**config.mk**
```make
export PLATFORM = asap7
export DESIGN_NAME = sum_accumulator
export DESIGN_NICKNAME = d
export VERILOG_FILES = /design/src/rtl/sum_accumulator.sv
export SDC_FILE = /design/constraint.sdc
export NUM_CORES = 1
export LEC_CHECK = 0
export BUFFER_PORTS_ARGS = -buffer_cell BUFx2_ASAP7_75t_R
export CORE_AREA = 1.2 1.2 6.2 10.1
export CORNER = WC
export DETAILED_ROUTE_END_ITERATION = 6
export DIE_AREA = 0 0 7.4 11.3
export SLEW_MARGIN = 5
export SYNTH_ARGS = -nofsm -noshare
export SYNTH_HDL_FRONTEND = slang
export SYNTH_SLANG_ARGS = --single-unit
```
**constraint.sdc**
```tcl
# times in ps, capacitances in fF
create_clock -name clock -period 630 [get_ports clock]
set_input_delay 126 -clock clock [delete_from_list [all_inputs] [get_ports clock]]
set_output_delay 126 -clock clock [all_outputs]
set_load 5 [all_outputs]
```
**src/rtl/sum_accumulator.sv**
```systemverilog
// Frame accumulator: sums N 3-bit samples into an ACC_W-bit total.
// Holds the result with a sticky overflow flag until downstream takes it.
module sum_accumulator #(
  parameter int N     = 4,
  parameter int ACC_W = 8
) (
  input  logic             clock,
  input  logic             reset_n,
  input  logic [2:0]       in_sum,
  input  logic             in_valid,
  output logic             in_ready,
  input  logic             clear,
  output logic [ACC_W-1:0] out_total,
  output logic             out_overflow,
  output logic             out_valid,
  input  logic             out_ready
);

  localparam int CNT_W = $clog2(N);
  localparam logic [CNT_W-1:0] LAST = CNT_W'(N - 1);

  typedef enum logic {
    S_ACC,
    S_DONE
  } state_t;

  state_t           r_state;
  state_t           w_state_nx;
  logic [ACC_W-1:0] r_acc;
  logic [ACC_W-1:0] w_acc_nx;
  logic [CNT_W-1:0] r_cnt;
  logic [CNT_W-1:0] w_cnt_nx;
  logic             r_ovf;
  logic             w_ovf_nx;
  logic [ACC_W-1:0] r_total;
  logic [ACC_W-1:0] w_total_nx;
  logic             r_ovf_out;
  logic             w_ovf_out_nx;
  logic [ACC_W:0]   w_sum;
  logic             w_carry;

  // Extra top bit captures the carry out of the running sum.
  assign w_sum   = {1'b0, r_acc} + (ACC_W+1)'(in_sum);
  assign w_carry = w_sum[ACC_W];

  assign out_total    = r_total;
  assign out_overflow = r_ovf_out;

  always_ff @(posedge clock or negedge reset_n) begin
    if (!reset_n) begin
      r_state   <= S_ACC;
      r_acc     <= '0;
      r_cnt     <= '0;
      r_ovf     <= 1'b0;
      r_total   <= '0;
      r_ovf_out <= 1'b0;
    end else begin
      r_state   <= w_state_nx;
      r_acc     <= w_acc_nx;
      r_cnt     <= w_cnt_nx;
      r_ovf     <= w_ovf_nx;
      r_total   <= w_total_nx;
      r_ovf_out <= w_ovf_out_nx;
    end
  end

  always_comb begin
    w_state_nx   = r_state;
    w_acc_nx     = r_acc;
    w_cnt_nx     = r_cnt;
    w_ovf_nx     = r_ovf;
    w_total_nx   = r_total;
    w_ovf_out_nx = r_ovf_out;
    in_ready     = 1'b0;
    out_valid    = 1'b0;
    unique case (r_state)
      S_ACC: begin
        in_ready = 1'b1;
        if (clear) begin
          w_acc_nx = '0;
          w_cnt_nx = '0;
          w_ovf_nx = 1'b0;
        end else if (in_valid) begin
          if (r_cnt == LAST) begin
            w_total_nx   = w_sum[ACC_W-1:0];
            w_ovf_out_nx = r_ovf | w_carry;
            w_state_nx   = S_DONE;
          end else begin
            w_acc_nx = w_sum[ACC_W-1:0];
            w_cnt_nx = r_cnt + CNT_W'(1);
            w_ovf_nx = r_ovf | w_carry;
          end
        end
      end
      S_DONE: begin
        out_valid = 1'b1;
        if (out_ready) begin
          w_acc_nx   = '0;
          w_cnt_nx   = '0;
          w_ovf_nx   = 1'b0;
          w_state_nx = S_ACC;
        end
      end
    endcase
  end

endmodule

```
==> results of run 1 <==
sequential cells by signal (all words and copies together), names as in the netlist:
signal	flops
out_total	8
r_acc	8
r_cnt	2
out_overflow	1
r_ovf	1
r_state	1
per-layer routing:
| layer | track usage (%) | vias to the layer above | routed length (µm) |
|---|---|---|---|
| M7 | 0 | - | 0 |
| M6 | 0 | 0 | 0 |
| M5 | 1.41 | 0 | 8 |
| M4 | 1.57 | 11 | 22 |
| M3 | 11.4 | 32 | 173 |
| M2 | 10.5 | 651 | 116 |
| M1 | - | 466 | - |
cell families after synthesis:
logic type / after synthesis
compound gates: 40
xor+xnor: 4
fa+ha+maj: 1
buf+inv: 27
flops: 21
other cells: 1
simple gates: 31
final timing paths:
| check | endpoint | slack (ps) | cells after the start |
|---|---|---|---|
| setup / recovery | out_total[5] | 198 | 5 |
| hold / removal | r_ovf | 67 | 1 |
| setup reg to reg | out_total[5] | 198 | 5 |
| hold reg to reg | out_overflow | 84 | 1 |
| max in group asynchronous | out_total[0] | 526 | 1 |
| min in group clock | out_overflow | 84 | 1 |
worst max-delay path: stages (launching register included):
cell and delay (ps):
DFFASRHQNx1 144, INVx4 24, OR5x1 109, INVx2 57
AND2x2 39, AO22x1 31
layout by cell type (no fill, tap or decap), drive strengths merged:
master     netlist  routed
AO22             2       2
AO32             1       1
INV             23      23
AO31             1       1
AO21            16      16
BUF              4      22
AND2             8       8
TIEHI            1      21
XOR2             1       1
OAI21            8       8
OR5              1       1
DFFASRHQN       21      21
OA211            3       3
OR3              5       5
NAND3            1       1
FA               1       1
OA22             1       1
AND3             7       7
OR2              3       3
NOR2             5       5
NAND2            1       1
XNOR2            3       3
AOI22            2       2
OA21             6       6
layout make-up:
type / instances / area [µm²]
Tie cell: 21 / 0.919
Clock buffer: 4 / 0.292
Tap cell: 64 / 1.87
Timing Repair Buffer: 18 / 1.31
Fill cell: 266 / 21.0
Multi-Input combinational cell: 76 / 8.00
Inverter: 23 / 1.06
Sequential cell: 21 / 7.96
metrics by stage:
step	cell area, µm²	power [µW]	utilization, %	cells	setup WS [ps]
finish	21.4	65.9	50.4	227	198
global route	21.4	68.9	50.4	227	176
CTS	21.4	66.7	50.4	227	195
detailed placement	21.1	52.7	49.8	223	179
floorplan	18.4	47.8	-	145	186
global placement	21.1	52.5	49.8	223	186
power by group through the flow:
stage	clock [µW]	combinational [µW]	sequential (µW)
floorplan	0	19.1	28.6
global placement	0	23.7	28.8
detailed placement	0	23.7	28.9
CTS	14.6	23.8	28.3
global route	15.5	24.8	28.5
finish	14.2	23.5	28.2
==> flow_summary.toml, run 1 <==
[status]
status = "finished clean"

[sta]
slew_headroom_pct = 55.9
final_max_slew_violation_count = 0
timing.clock.skew_ps = 6.74
grt_setup_unrepaired = "no"
fin_setup_tns_ps = 0
setup_viol = 0
timing.final.crit_period_ps = 432
hold-worst-slack_ps = 66.9
timing_hold_violations_final = 0
period_utilization_post_route_pct = 68.6
fmax_ghz = 2.31
worst-slew-pin-transition_ps = 141

[die]
dieHeight_um = 11.3
placementRows = 32
fp.coreArea_um2 = 42.5
num_io_pins = 19
die_area_um2 = 83.6
die_width_um = 7.40
initial_standard_cell_utilization_of_the_core_pct = 41.2

[setup_path]
worstSetupEndpointType = "flip-flop"
crit_required_ps = 674
critical_path_class = "reg -> reg"
critical_path_peak_fanout = 11
startpoint = "r_state"
timing.rr.start = "r_state"
arrival_ps = 476
setup.worst_path.start_class = "flip-flop"

[synthesis]
synth_top_area_share_pct = 45.5
netlist_area_um2 = 17.5
synth_seq_area_share_pct = 45.5
syn-mean-instance-area_um2 = 0.140
synth-warning-count = 1
postSynthRegisterBits = 21
netlist-cell-type-count = 27
asyncSetResetFlopFracSynth_pct = 100
netlist_top_cells_area = "DFFASRHQNx1 45%, AO21x1 8.0%, OAI21x1 5.3%, INVx1 5.2%, AND2x2 4.0%"
syn_inst = 125
post_synth_most_frequent_cells = "21 x DFFASRHQNx1, 21 x INVx1, 16 x AO21x1, 8 x AND2x2, 8 x OAI21x1"
synth_compound_area_share_pct = 24.8
yosys.area_share.simple_pct = 16.1
largest_family_of_logic_cells_by_synthesized_area = "compound AO/OA/AOI/OAI gates"
synth_xor_xnor_area_share_pct = 3.66
synthAdderAreaFrac_pct = 1.17
dominant_synthesized_flop_cell = "DFFASRHQNx1"
post-synth-top-area-cell = "DFFASRHQNx1"

[routing]
total_via_count_after_detailed_routing = 1160
drt_wl_total_um = 321
route.detailed.drc = 0
detail_route.iter0.violations = 43
vias_per_cell = 5.11
routedWlPerCell_um = 1.41
ant_nets_after_route = 0
drt_pass1_iterations = 2

[clock_tree]
hold_buffers = 0
clock_h_tree_levels = 1
cts_root_buf = "BUFx2"
ctsResizeCount = 0
cts.repair_timing.setup_buffer_count = 0
clock_latency_ps = 69
numCtsBuffers = 3
clkTransAtPathRegs_ps = 55
cts_num_sinks = 21
tritoncts = "built"
clk_path_buf_depth = 2

[finish]
area_growth_pct = 22.3
final_layout_size_suffix_gt1_share_pct = 30.7
antennaDiodeCount = 0
net_count_reported_at_finish = 173

[placed_design]
dp_hpwl_um = 260
place.port_buffers = 18
routabilityCongestion = 0.492

[job]
max_cap_viol_count = 0

[grt]
first_global_vias = 1207
grt_start_max_net_pins = 22
grt.overflow.total = 0
gr-usage-all-layers_pct = 5.15
wire_length_of_the_first_global_routing_pass_um = 544

[pwr]
clock_power_share_pct = 21.6
vdd_drop_max_mv = 1.14
swShare_pct = 38.2
power.density_nw_per_um2 = 3080
power_frac_seq_pct = 42.8
power_report.internal_total_uw = 40.5
netSwitchingPower_uw = 25.2
comb_power_share_pct = 35.6
power_leakage_uw = 0.204

[hold_path]
worst_hold_path_type = "in -> async"
(Power assumes the default switching activity.)
==> run 2, diff against run 1 <==
==> constraint.sdc (replaced) <==
# times in ps, capacitances in fF
create_clock -name clock -period 362 [get_ports clock]
set_input_delay 72.4 -clock clock [delete_from_list [all_inputs] [get_ports clock]]
set_output_delay 72.4 -clock clock [all_outputs]
set_load 5 [all_outputs]
==> flow_summary.toml, run 2 (synthesis results as in run 1) <==
[clock_tree]
tritoncts = "built"
cts_num_sinks = 21
clock_latency_ps = 69
clkTransAtPathRegs_ps = 57
clk_path_buf_depth = 2
numCtsBuffers = 3
clock_h_tree_levels = 1
cts_root_buf = "BUFx2"

[pwr]
power_report.internal_total_uw = 73.0
swShare_pct = 37.8
power_leakage_uw = 0.244
netSwitchingPower_uw = 44.6
vdd_drop_max_mv = 1.94
power.density_nw_per_um2 = 5120
clock_power_share_pct = 21.5
comb_power_share_pct = 37.5
power_frac_seq_pct = 41.1

[grt]
grt_start_max_net_pins = 22
first_global_vias = 1201
gr-usage-all-layers_pct = 5.02
wire_length_of_the_first_global_routing_pass_um = 532
grt.overflow.total = 0

[sta]
fmax_ghz = 2.71
worst-slew-pin-transition_ps = 142
timing.clock.skew_ps = 6.03
slew_headroom_pct = 55.6
period_utilization_post_route_pct = 102
final_max_slew_violation_count = 0
timing_hold_violations_final = 0
grt_setup_unrepaired = "yes"
final.setup.worst_slack_ps = -6.78
setup_viol = 3
timing.final.crit_period_ps = 369

[die]
initial_standard_cell_utilization_of_the_core_pct = 41.2
num_io_pins = 19
dieHeight_um = 11.3
die_area_um2 = 83.6
fp.coreArea_um2 = 42.5
placementRows = 32
die_width_um = 7.40

[job]
max_cap_viol_count = 0

[setup_path]
crit_required_ps = 413
timing.rr.start = "r_acc[0]"
critical_path_peak_fanout = 2
critical_path_class = "reg -> reg"
startpoint = "r_acc[0]"
worstSetupEndpointType = "flip-flop"
critical_path.endpoint = "out_total[2]"
reg2reg_slack_ps = -7
r2r-end = "out_total[2]"
setup.worst_path.start_class = "flip-flop"
worst_reg2reg_path_length_in_cells = 7
arrival_ps = 419

[finish]
final-seq-area_um2 = 7.96
finish.utilization_pct = 54.2
fin_area_um2 = 23.0
final_layout_size_suffix_gt1_share_pct = 38.7
fillers = 252
net_count_reported_at_finish = 191
mostFrequentLayoutCell = "BUFx2"
multiInputGateArea_um2 = 8.09
area_growth_pct = 31.4
mostFrequentLayoutCells = "35 x BUFx2, 21 x INVx1, 21 x DFFASRHQNx1, 21 x TIEHIx1, 16 x AO21x1"
antennaDiodeCount = 0

[hold_path]
worst_hold_path_type = "in -> async"

[routing]
ant_nets_after_route = 0
drt_wl_total_um = 329
m4WireLength_um = 21
total_via_count_after_detailed_routing = 1312
routedWlPerCell_um = 1.34
vias_per_cell = 5.36
route.detailed.drc = 0
detail_route.iter0.violations = 27
wl_m3_um = 183
routedLengthm2_um = 116
drt_pass1_iterations = 2

[status]
violated_checks = "negative setup slack"
status = "finished with violations"

[placed_design]
dpl_cell_area_um2 = 22.2
routabilityCongestion = 0.487
place.port_buffers = 18
dp_hpwl_um = 247
run 2: changes by cell type in the layout (fill, tap and decap cells not counted), sizes merged:
cell and delta:
BUF +18
run 2: cell type report:
type / instances / area share (%)
Multi-Input combinational cell: 76 / 35.2
Sequential cell: 21 / 34.6
Timing Repair Buffer: 36 / 12.2
Tap cell: 64 / 8.11
Inverter: 23 / 4.63
Tie cell: 21 / 3.99
Clock buffer: 4 / 1.27
run 2: power by group through the flow:
stage / sequential (µW) / combinational, µW / clock [µW]
2_1_floorplan: 49.8 / 33.8 / 0
3_3_place_gp: 49.5 / 43.3 / 0
3_5_place_dp: 49.7 / 43.6 / 0
4_1_cts: 48.4 / 44.0 / 26.0
5_1_grt: 48.7 / 46.3 / 27.3
6_report: 48.4 / 44.2 / 25.3
run 2: worst max-delay path, stage by stage (launching register included):
cell         delay, ps
DFFASRHQNx1        106
INVx1               29
NAND2x1             25
FAx1                38
XOR2x2              52
XNOR2x2             44
OR2x2               26
OA21x2              30
run 2: per-stage QoR:
| step | total power, µW | TNS, ps | hold WS (ps) | cells | setup slack [ps] |
|---|---|---|---|---|---|
| final | 118 | -13.0 | 11.5 | 245 | -6.78 |
| after global routing | 122 | -84.8 | 12.9 | 245 | -16.8 |
| after CTS | 118 | -7.00 | 13.2 | 241 | -5.77 |
| after detailed placement | 93.3 | -2.61 | 83.6 | 235 | -2.28 |
| after global placement | 92.9 | 0 | 83.0 | 235 | 2.36 |
| after floorplan | 83.6 | -823 | 44.2 | 145 | -82.3 |
run 2: worst min path at each step:
stage                      start           end  slack, ps  cells past startpoint
floorplan                reset_n  out_overflow         44                      0
global placement    out_overflow  out_overflow         83                      1
detailed placement  out_overflow  out_overflow         84                      1
CTS                      reset_n         r_ovf         13                      1
global route             reset_n         r_ovf         13                      1
finish                   reset_n         r_ovf         12                      1
run 2: metal layers:
layer | track usage [%] | up-vias | part of all wire (%)
M7 | 0 | - | 0
M1 | - | 502 | -
M5 | 1.46 | 0 | 2.1
M3 | 11.2 | 45 | 56
M4 | 1.52 | 11 | 6.4
M6 | 0 | 0 | 0
M2 | 10.0 | 754 | 35
run 2: repair_timing:
| item | CTS | global route |
|---|---|---|
| resized for setup | 0 | 2 |
| hold buffers | 0 | 0 |
| setup buffers | 2 | 4 |
| setup endpoints to repair | 4 | 14 |
| pin swaps | 2 | 4 |
==> run 3, diff against run 2 <==
--- a/config.mk
+++ b/config.mk
@@ -10,6 +10,7 @@
 export CORNER = WC
 export DETAILED_ROUTE_END_ITERATION = 6
 export DIE_AREA = 0 0 7.4 11.3
+export GPL_TIMING_DRIVEN = 0
 export SLEW_MARGIN = 5
 export SYNTH_ARGS = -nofsm -noshare
 export SYNTH_HDL_FRONTEND = slang
==> flow_summary.toml, run 3 (synthesis results as in run 1) <==
[finish]
mostFrequentLayoutCells = "39 x BUFx2, 21 x DFFASRHQNx1, 21 x TIEHIx1"
mostFrequentLayoutCell = "BUFx2"
antennaDiodeCount = 0
net_count_reported_at_finish = 198
area_growth_pct = 35.8
fillers = 263
final_layout_size_suffix_gt1_share_pct = 42.0
fin_cells = 252

[die]
fp.coreArea_um2 = 42.5
die_area_um2 = 83.6
dieHeight_um = 11.3
initial_standard_cell_utilization_of_the_core_pct = 41.2
num_io_pins = 19
die_width_um = 7.40
placementRows = 32

[placed_design]
dp_hpwl_um = 235
number_of_placed_instances_with_taps_included = 227
routabilityCongestion = 0.482
place.port_buffers = 18

[clock_tree]
numCtsBuffers = 3
cts_root_buf = "BUFx2"
cts_num_sinks = 21
tritoncts = "built"
clkTransAtPathRegs_ps = 58
clock_latency_ps = 71
clock_h_tree_levels = 1
clk_path_buf_depth = 2

[sta]
hold-worst-slack_ps = 14.3
grt_setup_unrepaired = "yes"
timing.final.crit_period_ps = 370
period_utilization_post_route_pct = 102
worst-slew-pin-transition_ps = 147
final_max_slew_violation_count = 0
final.setup.worst_slack_ps = -7.97
setup_viol = 2
fmax_ghz = 2.70
timing_hold_violations_final = 0
timing.clock.skew_ps = 7.90
slew_headroom_pct = 54.0

[routing]
route.detailed.drc = 0
routedWlPerCell_um = 1.35
vias_per_cell = 5.08
drt_pass1_iterations = 2
drt_wl_total_um = 340
total_via_count_after_detailed_routing = 1281
ant_nets_after_route = 0
detail_route.iter0.violations = 15

[pwr]
vdd_drop_max_mv = 1.79
power_leakage_uw = 0.258
power.density_nw_per_um2 = 5100

[setup_path]
critical_path_class = "reg -> reg"
setup.worst_path.start_class = "flip-flop"
worstSetupEndpointType = "flip-flop"
critical_path_peak_fanout = 4
arrival_ps = 441
crit_required_ps = 433
worst_reg2reg_path_length_in_cells = 6

[grt]
first_global_vias = 1245
wire_length_of_the_first_global_routing_pass_um = 555
gr-usage-all-layers_pct = 5.20
grt_start_max_net_pins = 22
grt.overflow.total = 0

[job]
max_cap_viol_count = 0

[status]
status = "finished with violations"
violated_checks = "negative setup slack"

[hold_path]
worst_hold_path_type = "in -> async"
[run 3: cell types whose count changed in the layout (fill, tap and decap cells not counted)]
| cell | before | now |
|---|---|---|
| AO22x2 | 1 | 0 |
| NAND2x2 | 0 | 1 |
| BUFx2 | 35 | 39 |
| INVx4 | 1 | 2 |
| BUFx6f | 2 | 4 |
| INVx2 | 1 | 2 |
| INVx1 | 21 | 19 |
| BUFx3 | 3 | 4 |
| NAND2x1 | 1 | 0 |
| AO22x1 | 1 | 2 |
[run 3: cell type report]
class                      count  area [µm²]  area share [%]
tie                           21       0.919            3.86
timing repair buffer          39        2.97            12.5
multi-input combinational     76        8.14            34.2
sequential                    21        7.96            33.5
clock buffer                   4       0.292            1.23
tap                           64        1.87            7.85
buffer                         4       0.510            2.15
inverter                      23        1.12            4.72
[run 3: metrics by stage]
stage	worst slack, ps	power [µW]	util [%]	TNS, ps	area, µm²
floorplan	-82.3	83.6	-	-823	18.5
global placement	-46.6	93.3	51.1	-223	21.7
detailed placement	-49.9	93.8	51.1	-262	21.7
CTS	-7.12	121	53.9	-16.4	22.9
global route	-18.5	126	56.0	-69.7	23.8
finish	-7.97	121	56.0	-13.6	23.8
[run 3: critical path: stages, from the launching register on]
cell         delay [ps]
DFFASRHQNx1         104
INVx2                26
OA211x2              67
OA21x2               46
OR3x1                44
OA211x2              56
BUFx6f               27
[run 3: layer usage]
layer	wire [µm]	track usage, %	share of wire, %
M7	0	0	0
M6	0	0	0
M3	189	11.2	56
M2	116	10.7	34
M5	9	1.56	2.6
M4	25	1.68	7.4
[run 3: final timing paths]
kind,start,slack (ps),endpoint
min in group clock,out_ready,42,r_state
max reg2reg,r_acc[0],-8,out_total[6]
min reg2reg,out_overflow,81,out_overflow
max,r_acc[0],-8,out_total[6]
max in group asynchronous,reset_n,309,r_acc[6]
min,reset_n,14,r_acc[5]
[run 3: power by group]
part	switching [µW]	leakage (µW)	internal, µW
Sequential	3.23	0.0423	44.9
Combinational	25.6	0.212	22.0
Clock	16.5	0.00377	8.78
[run 3: timing repair]
item                                   4_1_cts  5_1_grt
setup buffers                               10       10
endpoints found under the hold margin        0        0
hold buffers                                 0        0
pin swaps                                    3        5
resized for setup                            7        4
gates cloned                                 0        1
setup endpoints to repair                   20       10
